File: src/rtl/pista_scroller_if.sv
// Signal bundle between the scroller, its driver side and the pattern ROM.
// The scroller owns obs_sel/digits/colision/bonus_pts/game_over/dbg_state.
interface pista_scroller_if #(
    parameter int N_DIG = 4
);
    // step is a single-cycle request with no ready: it is taken only when the
    // scroller is idle, enabled and not game over, and dropped otherwise.
    logic                 en;
    logic                 step;
    logic [3:0]           rnd;
    logic [6:0]           hero_seg;
    logic [3:0]           obs_sel;
    logic [6:0]           obstaculos;
    logic [N_DIG*7-1:0]   digits;
    logic                 colision;
    logic [5:0]           bonus_pts;
    logic                 game_over;
    logic [1:0]           dbg_state;

    modport master (
        output en, step, rnd, hero_seg, obstaculos,
        input  obs_sel, digits, colision, bonus_pts, game_over, dbg_state
    );

    modport slave (
        input  en, step, rnd, hero_seg, obstaculos,
        output obs_sel, digits, colision, bonus_pts, game_over, dbg_state
    );
endinterface

File: src/rtl/pista_scroller.sv
// Track scroller: picks a ROM code per step, waits out the ROM latency, shifts
// the pattern into the digit buffer and scores digit 0. Option: PISTA_VIDAS_EN.
module pista_scroller #(
    parameter int N_DIG = 4,
    parameter int GAP   = 1,
    parameter int VIDAS = 3
) (
    input  logic             clk,
    input  logic             rst,
    pista_scroller_if.slave  bus
);
    localparam int GW = $clog2(GAP + 2);

    if (N_DIG < 2 || VIDAS < 1) begin : g_bad_cfg
        $error("pista_scroller: needs N_DIG >= 2 and VIDAS >= 1");
    end

    typedef enum logic [1:0] {
        S_IDLE  = 2'd0,
        S_WAIT1 = 2'd1,
        S_WAIT2 = 2'd2,
        S_SHIFT = 2'd3
    } state_t;

    state_t                 r_state;
    state_t                 w_next;
    logic                   w_accept;
    logic                   w_capture;
    logic                   w_shift;

    logic [3:0]             r_obs_sel;
    logic [3:0]             r_entry;
    logic [6:0]             r_cap;
    logic [N_DIG-1:0][6:0]  r_dig;
    logic [N_DIG-1:0][3:0]  r_code;
    logic [GW-1:0]          r_gap;
    logic                   r_col;
    logic [5:0]             r_bonus;
    logic                   r_go;

    logic [6:0]             w_in_pat;
    logic [3:0]             w_in_code;
    logic                   w_in_hit;
    logic                   w_in_obs;
    logic                   w_in_bonus;
    logic [5:0]             w_in_pts;
    logic                   w_unused;

`ifdef PISTA_VIDAS_EN
    localparam int LW = $clog2(VIDAS + 1);
    logic [LW-1:0]          r_lives;
`endif

    always_ff @(posedge clk) begin
        if (rst) begin
            r_state <= S_IDLE;
        end else begin
            r_state <= w_next;
        end
    end

    always_comb begin
        w_next    = r_state;
        w_accept  = 1'b0;
        w_capture = 1'b0;
        w_shift   = 1'b0;
        unique case (r_state)
            S_IDLE: begin
                if (bus.step && bus.en && !r_go) begin
                    w_accept = 1'b1;
                    w_next   = S_WAIT1;
                end
            end
            S_WAIT1: w_next = S_WAIT2;
            S_WAIT2: begin
                w_capture = 1'b1;
                w_next    = S_SHIFT;
            end
            S_SHIFT: begin
                w_shift = 1'b1;
                w_next  = S_IDLE;
            end
            default: w_next = S_IDLE;
        endcase
    end

    // The digit about to become digit 0 is the one currently held in digit 1.
    assign w_in_pat   = r_dig[1];
    assign w_in_code  = r_code[1];
    assign w_in_hit   = |(w_in_pat & bus.hero_seg);
    assign w_in_obs   = (w_in_code <= 4'd9);
    assign w_in_bonus = (w_in_code >= 4'd10) && (w_in_code <= 4'd12);

    always_comb begin
        w_in_pts = 6'd0;
        case (w_in_code)
            4'd10:   w_in_pts = 6'd10;
            4'd11:   w_in_pts = 6'd20;
            4'd12:   w_in_pts = 6'd30;
            default: w_in_pts = 6'd0;
        endcase
    end

    always_ff @(posedge clk) begin
        if (rst) begin
            r_obs_sel <= 4'd15;
            r_entry   <= 4'd15;
            r_cap     <= '0;
            r_dig     <= '0;
            r_code    <= '1;
            r_gap     <= '0;
            r_col     <= 1'b0;
            r_bonus   <= '0;
            r_go      <= 1'b0;
`ifdef PISTA_VIDAS_EN
            r_lives   <= LW'(VIDAS);
`endif
        end else begin
            r_col   <= 1'b0;
            r_bonus <= '0;

            if (w_accept) begin
                if (r_gap != '0) begin
                    r_obs_sel <= 4'd15;
                    r_entry   <= 4'd15;
                    r_gap     <= r_gap - GW'(1);
                end else begin
                    r_obs_sel <= bus.rnd;
                    r_entry   <= bus.rnd;
                end
            end

            if (w_capture) begin
                r_cap <= bus.obstaculos;
            end

            if (w_shift) begin
                for (int k = 0; k < N_DIG - 1; k++) begin
                    r_dig[k]  <= r_dig[k+1];
                    r_code[k] <= r_code[k+1];
                end
                r_dig[N_DIG-1]  <= r_cap;
                r_code[N_DIG-1] <= r_entry;

                if (w_in_obs && w_in_hit) begin
                    r_col <= 1'b1;
`ifdef PISTA_VIDAS_EN
                    if (r_lives <= LW'(1)) begin
                        r_go <= 1'b1;
                    end
                    if (r_lives != '0) begin
                        r_lives <= r_lives - LW'(1);
                    end
`else
                    r_go <= 1'b1;
`endif
                end else if (w_in_bonus && w_in_hit) begin
                    // A collected bonus leaves a blank hole at the hero.
                    r_bonus   <= w_in_pts;
                    r_dig[0]  <= 7'd0;
                    r_code[0] <= 4'd15;
                end

                if (r_entry <= 4'd12) begin
                    r_gap <= GW'(GAP);
                end
            end
        end
    end

    assign w_unused = ^r_code[0];

    assign bus.obs_sel   = r_obs_sel;
    assign bus.digits    = {r_dig[N_DIG-1:1], r_dig[0] | bus.hero_seg};
    assign bus.colision  = r_col;
    assign bus.bonus_pts = r_bonus;
    assign bus.game_over = r_go;
    assign bus.dbg_state = r_state;
endmodule

File: src/flat_wrapper.sv
// flat-port wrapper written by rule: the top's interface ports become plain ports
module pista_scroller_flat 
#(
    parameter int N_DIG = 4,
    parameter int GAP   = 1,
    parameter int VIDAS = 3
)
  (clk, rst, bus_en, bus_step, bus_rnd, bus_hero_seg, bus_obstaculos, bus_obs_sel, bus_digits, bus_colision, bus_bonus_pts, bus_game_over, bus_dbg_state);
  pista_scroller_if #(.N_DIG(N_DIG)) bus_i ();
  input  logic clk;
  input  logic rst;
  input wire logic [$bits(bus_i.en)-1:0] bus_en;
  input wire logic [$bits(bus_i.step)-1:0] bus_step;
  input wire logic [$bits(bus_i.rnd)-1:0] bus_rnd;
  input wire logic [$bits(bus_i.hero_seg)-1:0] bus_hero_seg;
  input wire logic [$bits(bus_i.obstaculos)-1:0] bus_obstaculos;
  output wire logic [$bits(bus_i.obs_sel)-1:0] bus_obs_sel;
  output wire logic [$bits(bus_i.digits)-1:0] bus_digits;
  output wire logic [$bits(bus_i.colision)-1:0] bus_colision;
  output wire logic [$bits(bus_i.bonus_pts)-1:0] bus_bonus_pts;
  output wire logic [$bits(bus_i.game_over)-1:0] bus_game_over;
  output wire logic [$bits(bus_i.dbg_state)-1:0] bus_dbg_state;
  assign bus_i.en = bus_en;
  assign bus_i.step = bus_step;
  assign bus_i.rnd = bus_rnd;
  assign bus_i.hero_seg = bus_hero_seg;
  assign bus_i.obstaculos = bus_obstaculos;
  assign bus_obs_sel = bus_i.obs_sel;
  assign bus_digits = bus_i.digits;
  assign bus_colision = bus_i.colision;
  assign bus_bonus_pts = bus_i.bonus_pts;
  assign bus_game_over = bus_i.game_over;
  assign bus_dbg_state = bus_i.dbg_state;
  pista_scroller #(.N_DIG(N_DIG), .GAP(GAP), .VIDAS(VIDAS)) u_core (.clk(clk), .rst(rst), .bus(bus_i));
endmodule
File: config.mk
export PLATFORM = asap7
export DESIGN_NAME = pista_scroller_flat
export DESIGN_NICKNAME = d
export VERILOG_FILES = /design/src/rtl/pista_scroller_if.sv /design/src/rtl/pista_scroller.sv /design/src/flat_wrapper.sv
export SDC_FILE = /design/constraint.sdc
export NUM_CORES = 1
export LEC_CHECK = 0
export ABC_AREA = 1
export BUFFER_PORTS_ARGS = -buffer_cell BUFx2_ASAP7_75t_R
export CELL_PAD_IN_SITES_DETAIL_PLACEMENT = 0
export CELL_PAD_IN_SITES_GLOBAL_PLACEMENT = 1
export CORE_AREA = 2 2 13.2 10.1
export CORNER = BC
export CTS_CLUSTER_DIAMETER = 10
export DETAILED_ROUTE_END_ITERATION = 10
export DIE_AREA = 0 0 15.2 12.1
export PLACE_DENSITY_LB_ADDON = 0.15
export SLEW_MARGIN = 20
export SYNTH_ARGS = -nofsm -noshare
export SYNTH_HDL_FRONTEND = slang
export SYNTH_SLANG_ARGS = --single-unit
File: constraint.sdc
# times in ps, capacitances in fF
create_clock -name clk -period 380 [get_ports clk]
set_input_delay 57 -clock clk [delete_from_list [all_inputs] [get_ports clk]]
set_output_delay 57 -clock clk [all_outputs]
set_load 0.5 [all_outputs]
* Yosys cells after proc, flatten, opt, wreduce, memory -nomap -nowiden
Index checks and enable logic that the tools add are counted.
** Storage, ports and cells
- Bits of input ports :: 22
- Logic and storage cells :: 57
- Output and inout port bits :: 42
- Bits in registers :: 63
** Cells by class
- Equal/unequal tests :: 7
- $lt $le $gt $ge :: 4
- $add $sub $neg :: 1
- Mux-type cells :: 15
- Bitwise logic cells :: 4
- Reduce and logical (&&, ||, !) cells :: 12
** Operators by type and width (count)
- $pmux W5 S3 :: 1
- $mux W7 :: 2
- $eq A4 B4 Y1 const B :: 3
- $le A4 B4 Y1 const B :: 3
- $mux W2 :: 5
- $pmux W2 S4 :: 1
- $and A7 B7 Y7 :: 1
- $or A7 B7 Y7 :: 1
- $reduce_or A7 Y1 :: 1
- $logic_and A1 B1 Y1 :: 5
- $mux W1 :: 5
- $eq A2 B2 Y1 const B :: 2
- $ge A4 B4 Y1 const B :: 1
- $mux W4 :: 1
- $reduce_or A4 Y1 :: 1
- $eq A2 B1 Y1 const B :: 1
- $logic_not A2 Y1 :: 1
- $ne A2 B1 Y1 const B :: 1
- $not A1 Y1 :: 2
- $reduce_and A2 Y1 :: 1
- $reduce_bool A2 Y1 :: 1
- $reduce_or A2 Y1 :: 1
- $sub A2 B1 Y2 const B :: 1
- $logic_not A1 Y1 :: 1

* Longest topological paths before layout
Gate-level depths: netlist (run 1).
- Depth in word-level cells :: 7
- Depth in mapped cells :: 7
- Gate-level depth less buffers :: 6

* Least setup slack after synthesis (run 1)
OpenSTA, ideal clock, no wires.
- Path type :: input port to flip-flop
- From :: input port bus_en
- To :: register u_core.r_gap[0]
- Path buffers :: 1
- Setup time :: 15.3 ps
- Data arrival time :: 133.0 ps
- Stages on the path :: 5
- Data required time :: 364.7 ps
- Path slack :: 231.7 ps
- Cells stage by stage :: AND3x1 > AND2x2 > BUFx3 > NAND2x1 > AOI21x1
** On the way
- Longest elaborated chain between the ends :: 7
** RTL lines
- from (decl) :: line flat_wrapper.sv:12 : input wire logic [$bits(bus_i.en)-1:0] bus_en;
- $logic_and A1 B1 Y1 (*) (2 in series) :: line pista_scroller.sv:69 : if (bus.step && bus.en && !r_go) begin
- $mux W1 (*) :: line pista_scroller.sv:69
- $mux W1 (*) :: line pista_scroller.sv:67 : unique case (r_state)
- $mux W2 (*) :: line pista_scroller.sv:122 : if (w_accept) begin
- $mux W2 :: line pista_scroller.sv:164 : if (r_entry <= 4'd12) begin
- $mux W2 (*) :: line pista_scroller.sv:137 : if (w_shift) begin
- to (signal assigned) :: line pista_scroller.sv:126 : r_gap <= r_gap - GW'(1);
- to (signal assigned) :: line pista_scroller.sv:165 : r_gap <= GW'(GAP);
- to (decl) :: line pista_scroller.sv:36 : logic [GW-1:0] r_gap;
Every way passes the cells marked *; elsewhere a longest branch is shown, timed or not.
A chain may end at the register's enable or synchronous reset.

* Worst setup path in the final report (run 1)
- From :: register u_core.r_state[0], in the netlist u_core.bus.dbg_state[0]
- To :: register u_core.r_dig, in the netlist u_core.w_in_pat[0]
** On the way
- Longest elaborated chain between the ends :: 2
** RTL lines
- from (decl) :: line pista_scroller.sv:25 : state_t r_state;
- from (signal assigned) :: line pista_scroller.sv:58 : r_state <= w_next;
- $eq A2 B2 Y1 :: line pista_scroller.sv:67
- $mux W1 :: line pista_scroller.sv:67
- to (signal, indexed assignment) :: line pista_scroller.sv:139 : r_dig[k] <= r_dig[k+1];
- to (signal, indexed assignment) :: line pista_scroller.sv:142 : r_dig[N_DIG-1] <= r_cap;
- to (decl) :: line pista_scroller.sv:34 : logic [N_DIG-1:0][6:0] r_dig;
Every way passes these cells.

==> results of run 1 <==
-- metrics by stage --
step,util,instance area [um2]
finish,0.508,44.3
global route,0.508,44.3
CTS,0.508,44.3
detailed placement,0.482,41.9
global placement,0.482,41.9
floorplan,-,39.1
-- cells by family (layout without fill, tap and decap cells) --
group,count (synthesis),count (layout),share of synthesized area
buffers and inverters,97,138,0.160
AO/OA/AOI/OAI,69,69,0.232
AND/OR/NAND/NOR,67,67,0.166
flip-flops,59,59,0.440
other,1,2,0.00112
-- registers in the layout, indices dropped and copies added (netlist names) --
register              count
u_core.bus.bonus_pts      2
u_core.bus.colision       1
u_core.bus.dbg_state      2
u_core.bus.digits        14
u_core.bus.game_over      1
u_core.bus.obs_sel        4
u_core.r_cap              7
u_core.r_code             8
u_core.r_dig              7
u_core.r_gap              2
u_core.w_in_code          4
u_core.w_in_pat           7
-- area by class of cell --
cell class,count,share of cell area
tap,58,0.0382
clock inverter,1,0.00165
clock buffer,15,0.0507
inverter,61,0.0665
timing repair buffer,61,0.100
multi-input combinational,136,0.352
tie,2,0.00198
sequential,59,0.389
-- cell usage in the layout (no fill, tap or decap) --
master    instances
AND2x2            6
AND2x4            1
AND3x1            1
AO21x1            1
AO22x2           21
AOI211x1          2
AOI21x1           7
AOI22x1          12
BUFx12            3
BUFx2            62
BUFx24            1
BUFx4             9
BUFx4f            1
DFFHQNx1         59
INVx1            55
INVx2             1
INVx3             4
INVx6             1
INVx8             1
NAND2x1          37
NAND2x2           3
NAND3x1           2
NOR2x1           10
NOR2x2            2
NOR3x1            2
OA211x2           8
OA21x2            2
OAI21x1          16
OR2x2             3
TIELOx1           2
-- critical path, cell delays in order (launching register included) --
cell and delay, ps:
DFFHQNx1 56, NOR2x2 22, NOR2x2 59, AO22x2 36
-- where the power goes --
group | internal (mW) | switching (mW) | total (mW) | leakage, nW
Sequential | 0.240 | 0.00480 | 0.245 | 9.09
Combinational | 0.0155 | 0.0193 | 0.0348 | 16.7
Clock | 0.155 | 0.0872 | 0.242 | 2.01
-- final timing paths --
path / startpoint / end / slack [ps] / cells after the start
worst max-delay path: u_core.bus.dbg_state[0] / u_core.w_in_pat[0] / 186 / 3
worst min-delay path: bus_obstaculos[2] / u_core.r_cap[2] / 30 / 2
worst max register to register: u_core.bus.dbg_state[0] / u_core.w_in_pat[0] / 186 / 3
worst min register to register: u_core.r_code[9] / u_core.w_in_code[1] / 37 / 1
-- per-layer routing --
metal / routed length [um] / part of all wire
M7: 0 / 0
M6: 0 / 0
M5: 28 / 0.042
M4: 65 / 0.098
M3: 255 / 0.38
M2: 313 / 0.47
==> flow_metrics.py, run 1 <==
metrics = {
    "sta": {
        "setup-violations-final": 0,
        "slew_headroom": 0.554,
        "holdWs_ps": 29.9,
        "fin_setup_tns_ps": 0,
        "fin_crit_ps": 194,
        "tightest_slew_ps": 143,
        "fmax_ghz": 5.14,
        "fin_ws_ps": 186,
        "rsz0062_at_grt": "no",
        "fin_skew_ps": 2.55,
        "report.final.slew_viol_count": 0,
        "period_share": 0.512,
        "hold_violations": 0,
    },
    "clock_network": {
        "cts.path.max_buffers": 2,
        "cts.sinks": 59,
        "cts_resized": 0,
        "clk_pin_slew_ps": 16,
        "ctsHoldBuffers": 0,
        "cts-htree-levels": 3,
        "numCtsBuffers": 9,
        "cts_tree": "built",
        "root_buffer": "BUFx4",
        "insertion_delay_ps": 46,
        "cts_setup_buffers": 0,
    },
    "placement": {
        "port_buffers": 61,
        "dp_worst_setup_slack_ps": 167,
        "gp_congestion": 0.524,
        "dp_cells": 377,
        "dp_hpwl_um": 508,
    },
    "global_route": {
        "grt_use_m3": 0.0697,
        "grt_max_degree": 42,
        "busiest_layer": "M2",
        "grt_overflow": 0,
        "grt_use_m4": 0.0335,
        "track_usage": 0.0455,
        "use_m2": 0.108,
        "grt_pass1_vias": 2099,
        "grt_pass1_wl_um": 1070,
    },
    "floorplanning": {
        "die-height_um": 12.1,
        "core-area_um2": 87.1,
        "num_rows": 29,
        "die_w_um": 15.2,
        "ios": 64,
        "start_util": 0.449,
        "dieArea_um2": 184,
    },
    "power": {
        "power_mw": 0.522,
        "power_leakage_nw": 27.8,
        "powerDensity_nw_per_um2": 11800,
        "ir_drop_uv": 4100,
    },
    "synthesis": {
        "synthTopCellsByCount": "DFFHQNx1 (59), INVx1 (55), NAND2x1 (37)",
        "ys_warn_count": 1,
        "yosysSeqAreaShare": 0.440,
        "yosysMostFrequentCell": "DFFHQNx1",
        "synth_top_area_share": 0.440,
        "synth_top_flop_cell": "DFFHQNx1",
        "synth_cells": 293,
        "synth.cell_area_um2": 39.1,
        "synth-async-reset-ratio": 0,
        "synthDistinctLibCells": 30,
        "ys_seq_elements": 59,
        "netlist_top_cells_area": "DFFHQNx1 (44%), NAND2x1 (8.3%), AO22x2 (7.8%), INVx1 (6.2%), BUFx2 (5.0%)",
        "synth_top_cell_by_area": "DFFHQNx1",
        "syn_area_per_cell_um2": 0.133,
    },
    "critical_path": {
        "required_ps": 417,
        "start_kind": "register",
        "critical_path_class": "register to register",
        "arrival_ps": 231,
        "end_kind": "register",
        "crit_path_max_fanout": 41,
    },
    "flow_run": {
        "maxCapViolCount": 0,
    },
    "finish": {
        "finalNetCount": 352,
        "drive_gt1_frac": 0.385,
        "multiInputGateArea_um2": 15.6,
        "fillers": 475,
        "seqCellArea_um2": 17.2,
        "fin_cells": 393,
        "synthToLayoutAreaGrowth_pct": 13.3,
        "antennaDiodeCount": 0,
    },
    "route": {
        "drt_iter0_markers": 17,
        "drt_first_pass_iters": 2,
        "totalWireLength_um": 663,
        "wl_per_cell_um": 1.69,
        "ant_nets": 0,
        "vias_per_cell": 5.75,
        "drc": 0,
        "vias": 2259,
    },
    "outcome": {
        "outcome": "finished clean",
    },
    "min_path": {
        "hold_path_class": "input port to register",
    },
}
(Power assumes the default switching activity.)
==> run 2, diff against run 1 <==
--- a/config.mk
+++ b/config.mk
@@ -9,11 +9,11 @@
 export BUFFER_PORTS_ARGS = -buffer_cell BUFx2_ASAP7_75t_R
 export CELL_PAD_IN_SITES_DETAIL_PLACEMENT = 0
 export CELL_PAD_IN_SITES_GLOBAL_PLACEMENT = 1
-export CORE_AREA = 2 2 13.2 10.1
+export CORE_AREA = 2 2 14.1 10.7
 export CORNER = BC
 export CTS_CLUSTER_DIAMETER = 10
 export DETAILED_ROUTE_END_ITERATION = 10
-export DIE_AREA = 0 0 15.2 12.1
+export DIE_AREA = 0 0 16.1 12.7
 export PLACE_DENSITY_LB_ADDON = 0.15
 export SLEW_MARGIN = 20
 export SYNTH_ARGS = -nofsm -noshare
==> constraint.sdc (replaced) <==
# times in ps, capacitances in fF
create_clock -name clk -period 170 [get_ports clk]
set_input_delay 25.5 -clock clk [delete_from_list [all_inputs] [get_ports clk]]
set_output_delay 25.5 -clock clk [all_outputs]
set_load 0.5 [all_outputs]
==> flow_metrics.py, run 2 (synthesis gave the netlist of run 1 again) <==
metrics = {
    "route": {
        "drt_iter0_markers": 43,
        "vias_per_cell": 5.68,
        "vias": 2328,
        "m3_length_um": 269,
        "drc": 0,
        "wl_per_cell_um": 1.70,
        "ant_nets": 0,
        "drt_first_pass_iters": 3,
        "route.m4.wl_um": 64,
        "wl_m2_um": 329,
        "totalWireLength_um": 697,
    },
    "critical_path": {
        "cp_slowest_cell": "DFFHQNx1",
        "arrival_ps": 134,
        "required_ps": 145,
        "crit_start": "u_core.bus.dbg_state[0]",
        "crit_path_max_fanout": 4,
        "critical_path_class": "register to primary output",
        "crit_end": "bus_dbg_state[0]",
        "reg2reg_depth": 4,
        "reg2reg_slack_ps": 11,
        "crit_chain": "BUFx3, INVx1, BUFx2",
        "end_kind": "primary output",
        "start_kind": "register",
        "rr_startpoint": "u_core.bus.dbg_state[1]",
        "r2r_end": "u_core.w_in_pat[3]",
        "critPathMaxStageDelay_ps": 44,
    },
    "floorplanning": {
        "num_rows": 31,
        "die_w_um": 16.1,
        "die-height_um": 12.7,
        "start_util": 0.388,
        "core-area_um2": 101,
        "dieArea_um2": 204,
        "ios": 64,
    },
    "finish": {
        "fillers": 518,
        "final_cell_mix": "BUFx2 (70), DFFHQNx1 (59), INVx1 (55)",
        "finalNetCount": 365,
        "synthToLayoutAreaGrowth_pct": 15.9,
        "drive_gt1_frac": 0.408,
        "largest_reg_flops": 14,
        "antennaDiodeCount": 0,
        "final_common_cell": "BUFx2",
    },
    "global_route": {
        "grt_overflow": 0,
        "grt_pass1_wl_um": 1120,
        "track_usage": 0.0432,
        "grt_pass1_vias": 2118,
        "grt_max_degree": 41,
    },
    "placement": {
        "gp_congestion": 0.516,
        "dp_hpwl_um": 543,
        "port_buffers": 61,
    },
    "power": {
        "powerDensity_nw_per_um2": 24900,
        "power_leakage_nw": 28.4,
        "ir_drop_uv": 7100,
    },
    "clock_network": {
        "cts-htree-levels": 3,
        "cts.path.max_buffers": 2,
        "clk_pin_slew_ps": 15,
        "cts.sinks": 59,
        "numCtsBuffers": 9,
        "root_buffer": "BUFx4",
        "cts_tree": "built",
        "insertion_delay_ps": 46,
    },
    "min_path": {
        "hold_path_class": "input port to register",
    },
    "sta": {
        "fin_setup_tns_ps": 0,
        "tightest_slew_ps": 57.3,
        "period_share": 0.935,
        "report.final.slew_viol_count": 0,
        "setup-violations-final": 0,
        "fin_skew_ps": 2.26,
        "slew_headroom": 0.821,
        "rsz0062_at_grt": "no",
        "fin_crit_ps": 159,
        "hold_violations": 0,
        "holdWs_ps": 4.65,
        "fmax_ghz": 6.29,
    },
    "flow_run": {
        "maxCapViolCount": 0,
    },
    "outcome": {
        "outcome": "finished clean",
    },
}
[run 2: changes by cell type in the layout (fill, tap and decap cells not counted)]
cell / delta
BUFx12: +1
BUFx2: +8
BUFx24: -1
BUFx3: +3
BUFx4f: -1
BUFx6f: +2
INVx3: +1
[run 2: metrics by stage]
step	cells	instance area, um2	power (mW)	setup WS, ps	util
floorplan	294	39.1	0.628	24.0	-
global route	410	45.3	1.16	5.49	0.449
CTS	410	45.3	1.13	8.94	0.449
detailed placement	386	42.6	0.650	14.1	0.423
global placement	386	42.6	0.650	16.1	0.423
finish	410	45.3	1.13	11.0	0.449
[run 2: report_power, final]
part,switching (mW),total (mW),internal [mW]
Sequential,0.00978,0.546,0.537
Clock,0.194,0.491,0.297
Combinational,0.0463,0.0884,0.0420
Total,0.250,1.13,0.875
[run 2: worst min-delay path by stage]
| stage | endpoint | from | depth (start not counted) | slack (ps) |
|---|---|---|---|---|
| 5_1_grt | u_core.bus.obs_sel[1] | bus_rnd[1] | 5 | 4 |
| 2_1_floorplan | u_core.r_gap[0] | rst | 2 | 34 |
| 6_report | u_core.bus.obs_sel[2] | bus_rnd[2] | 5 | 5 |
| 4_1_cts | u_core.bus.obs_sel[2] | bus_rnd[2] | 5 | 3 |
| 3_5_place_dp | u_core.bus.game_over | u_core.bus.game_over | 1 | 37 |
| 3_3_place_gp | u_core.bus.game_over | u_core.bus.game_over | 1 | 37 |
[run 2: cell type report]
type	count	area (um2)	area share
Inverter	61	2.95	0.0651
Sequential cell	59	17.2	0.380
Multi-Input combinational cell	136	15.6	0.344
Clock buffer	14	1.92	0.0425
Timing Repair Buffer	74	5.58	0.123
Tap cell	62	1.81	0.0399
Clock inverter	2	0.146	0.00322
Tie cell	2	0.0875	0.00193
[run 2: critical path: cells and delay by family, from the launching register on]
family | cells | cell delay, ps
buffers and inverters | 3 | 44
flip-flops | 1 | 44
[run 2: timing repair]
item	in CTS	in global routing
endpoints found under the setup margin	0	0
hold endpoints to repair	8	0
resized for setup	0	0
setup buffers	0	0
hold buffers	8	0
[run 2: layer usage]
layer / up-vias / global-route usage / share of wire
M1: 999 / - / -
M5: 0 / 0.0171 / 0.047
M7: - / 0 / 0
M3: 101 / 0.0669 / 0.39
M6: 0 / 0 / 0
M4: 42 / 0.0290 / 0.092
M2: 1186 / 0.101 / 0.47
==> run 3, diff against run 2 <==
--- a/config.mk
+++ b/config.mk
@@ -9,11 +9,11 @@
 export BUFFER_PORTS_ARGS = -buffer_cell BUFx2_ASAP7_75t_R
 export CELL_PAD_IN_SITES_DETAIL_PLACEMENT = 0
 export CELL_PAD_IN_SITES_GLOBAL_PLACEMENT = 1
-export CORE_AREA = 2 2 14.1 10.7
+export CORE_AREA = 2 2 13.5 10.3
 export CORNER = BC
 export CTS_CLUSTER_DIAMETER = 10
 export DETAILED_ROUTE_END_ITERATION = 10
-export DIE_AREA = 0 0 16.1 12.7
+export DIE_AREA = 0 0 15.5 12.3
 export PLACE_DENSITY_LB_ADDON = 0.15
 export SLEW_MARGIN = 20
 export SYNTH_ARGS = -nofsm -noshare
==> constraint.sdc (replaced) <==
# times in ps, capacitances in fF
create_clock -name clk -period 163 [get_ports clk]
set_input_delay 24.45 -clock clk [delete_from_list [all_inputs] [get_ports clk]]
set_output_delay 24.45 -clock clk [all_outputs]
set_load 0.5 [all_outputs]
==> flow_metrics.py, run 3 (synthesis gave the netlist of run 1 again) <==
metrics = {
    "floorplanning": {
        "num_rows": 30,
        "dieArea_um2": 191,
        "core-area_um2": 92.7,
        "die-height_um": 12.3,
        "start_util": 0.421,
        "die_w_um": 15.5,
        "ios": 64,
    },
    "placement": {
        "gp_congestion": 0.513,
        "dp_hpwl_um": 528,
        "port_buffers": 61,
        "dp_worst_setup_slack_ps": 16.5,
    },
    "global_route": {
        "grt_overflow": 0,
        "track_usage": 0.0461,
        "grt_max_degree": 41,
        "grt_pass1_vias": 2169,
        "grt_pass1_wl_um": 1120,
    },
    "flow_run": {
        "maxCapViolCount": 0,
    },
    "outcome": {
        "outcome": "finished, violations left",
        "violations": "negative setup slack",
    },
    "min_path": {
        "min_from": "bus_rnd[2]",
        "hold_path_class": "input port to register",
    },
    "power": {
        "ir_drop_uv": 6130,
        "powerDensity_nw_per_um2": 28000,
        "power_leakage_nw": 29.1,
    },
    "critical_path": {
        "required_ps": 206,
        "crit_start": "u_core.bus.dbg_state[0]",
        "critical_path_class": "register to register",
        "end_kind": "register",
        "rr_startpoint": "u_core.bus.dbg_state[0]",
        "start_kind": "register",
        "arrival_ps": 208,
        "crit_path_max_fanout": 40,
    },
    "finish": {
        "antennaDiodeCount": 0,
        "synthToLayoutAreaGrowth_pct": 17.1,
        "finalNetCount": 366,
        "largest_reg_flops": 14,
        "utilization": 0.493,
        "final_common_cell": "BUFx2",
        "final_cell_mix": "BUFx2 (69), DFFHQNx1 (59), INVx1 (55)",
        "drive_gt1_frac": 0.410,
    },
    "sta": {
        "period_share": 1.01,
        "fin_skew_ps": 2.37,
        "fin_setup_tns_ps": -12.2,
        "fin_crit_ps": 165,
        "setup-violations-final": 14,
        "report.final.slew_viol_count": 0,
        "holdWs_ps": 3.41,
        "fin_ws_ps": -1.64,
        "hold_violations": 0,
        "tightest_slew_ps": 91.4,
        "slew_headroom": 0.714,
        "fmax_ghz": 6.07,
        "rsz0062_at_grt": "no",
    },
    "clock_network": {
        "cts_resized": 0,
        "cts.path.max_buffers": 2,
        "cts_tree": "built",
        "root_buffer": "BUFx4",
        "cts.sinks": 59,
        "clk_pin_slew_ps": 16,
        "cts-htree-levels": 3,
        "numCtsBuffers": 9,
        "insertion_delay_ps": 45,
    },
    "route": {
        "drt_first_pass_iters": 4,
        "vias": 2314,
        "drc": 0,
        "wl_per_cell_um": 1.68,
        "vias_per_cell": 5.66,
        "totalWireLength_um": 687,
        "ant_nets": 0,
        "drt_iter0_markers": 35,
    },
}
[run 3: cell types whose count changed in the layout (fill, tap and decap cells not counted)]
cell    delta
BUFx3      +3
BUFx12     -2
BUFx24     +2
BUFx4f     +2
INVx3      -2
BUFx2      -1
BUFx6f     -1
[run 3: through the flow]
stage / total power, mW / instances / area, um2
final: 1.28 / 409 / 45.8
after global routing: 1.31 / 409 / 45.8
after CTS: 1.29 / 408 / 45.7
after detailed placement: 0.677 / 385 / 42.6
after global placement: 0.678 / 385 / 42.6
after floorplan: 0.655 / 294 / 39.1
[run 3: layer usage]
metal / wire length (um) / up-vias / GRT usage
M6: 0 / 0 / 0
M7: 0 / - / 0
M4: 64 / 37 / 0.0298
M5: 33 / 0 / 0.0147
M1: - / 1001 / -
M2: 315 / 1185 / 0.106
M3: 274 / 91 / 0.0763
[run 3: worst paths after layout]
check	end	slack, ps	cells past startpoint
max	u_core.bus.digits[27]	-2	4
min	u_core.bus.obs_sel[2]	3	5
max reg2reg	u_core.bus.digits[27]	-2	4
min reg2reg	u_core.w_in_code[2]	36	1
[run 3: cell type report]
type / count / area [um2]
multi-input cells: 136 / 15.6
repair buffers: 75 / 5.63
clock buffers: 16 / 2.57
flip-flops and latches: 59 / 17.2
well taps: 60 / 1.75
inverters: 61 / 2.95
tie cells: 2 / 0.0875
fillers: 478 / 47.0
[run 3: power by group]
part / internal [mW] / switching [mW] / total, mW
combinational: 0.0439 / 0.0482 / 0.0921
clock: 0.413 / 0.207 / 0.620
sequential: 0.559 / 0.00983 / 0.569
[run 3: timing repair]
item	in CTS	in global routing
setup endpoints to repair	0	1
setup buffers	0	1
hold buffers	7	0
hold endpoints to repair	7	0
[run 3: critical path: stages (launching register included)]
cell,delay [ps]
DFFHQNx1,45
NOR2x2,18
NAND2x2,20
INVx6,17
AO22x2,36
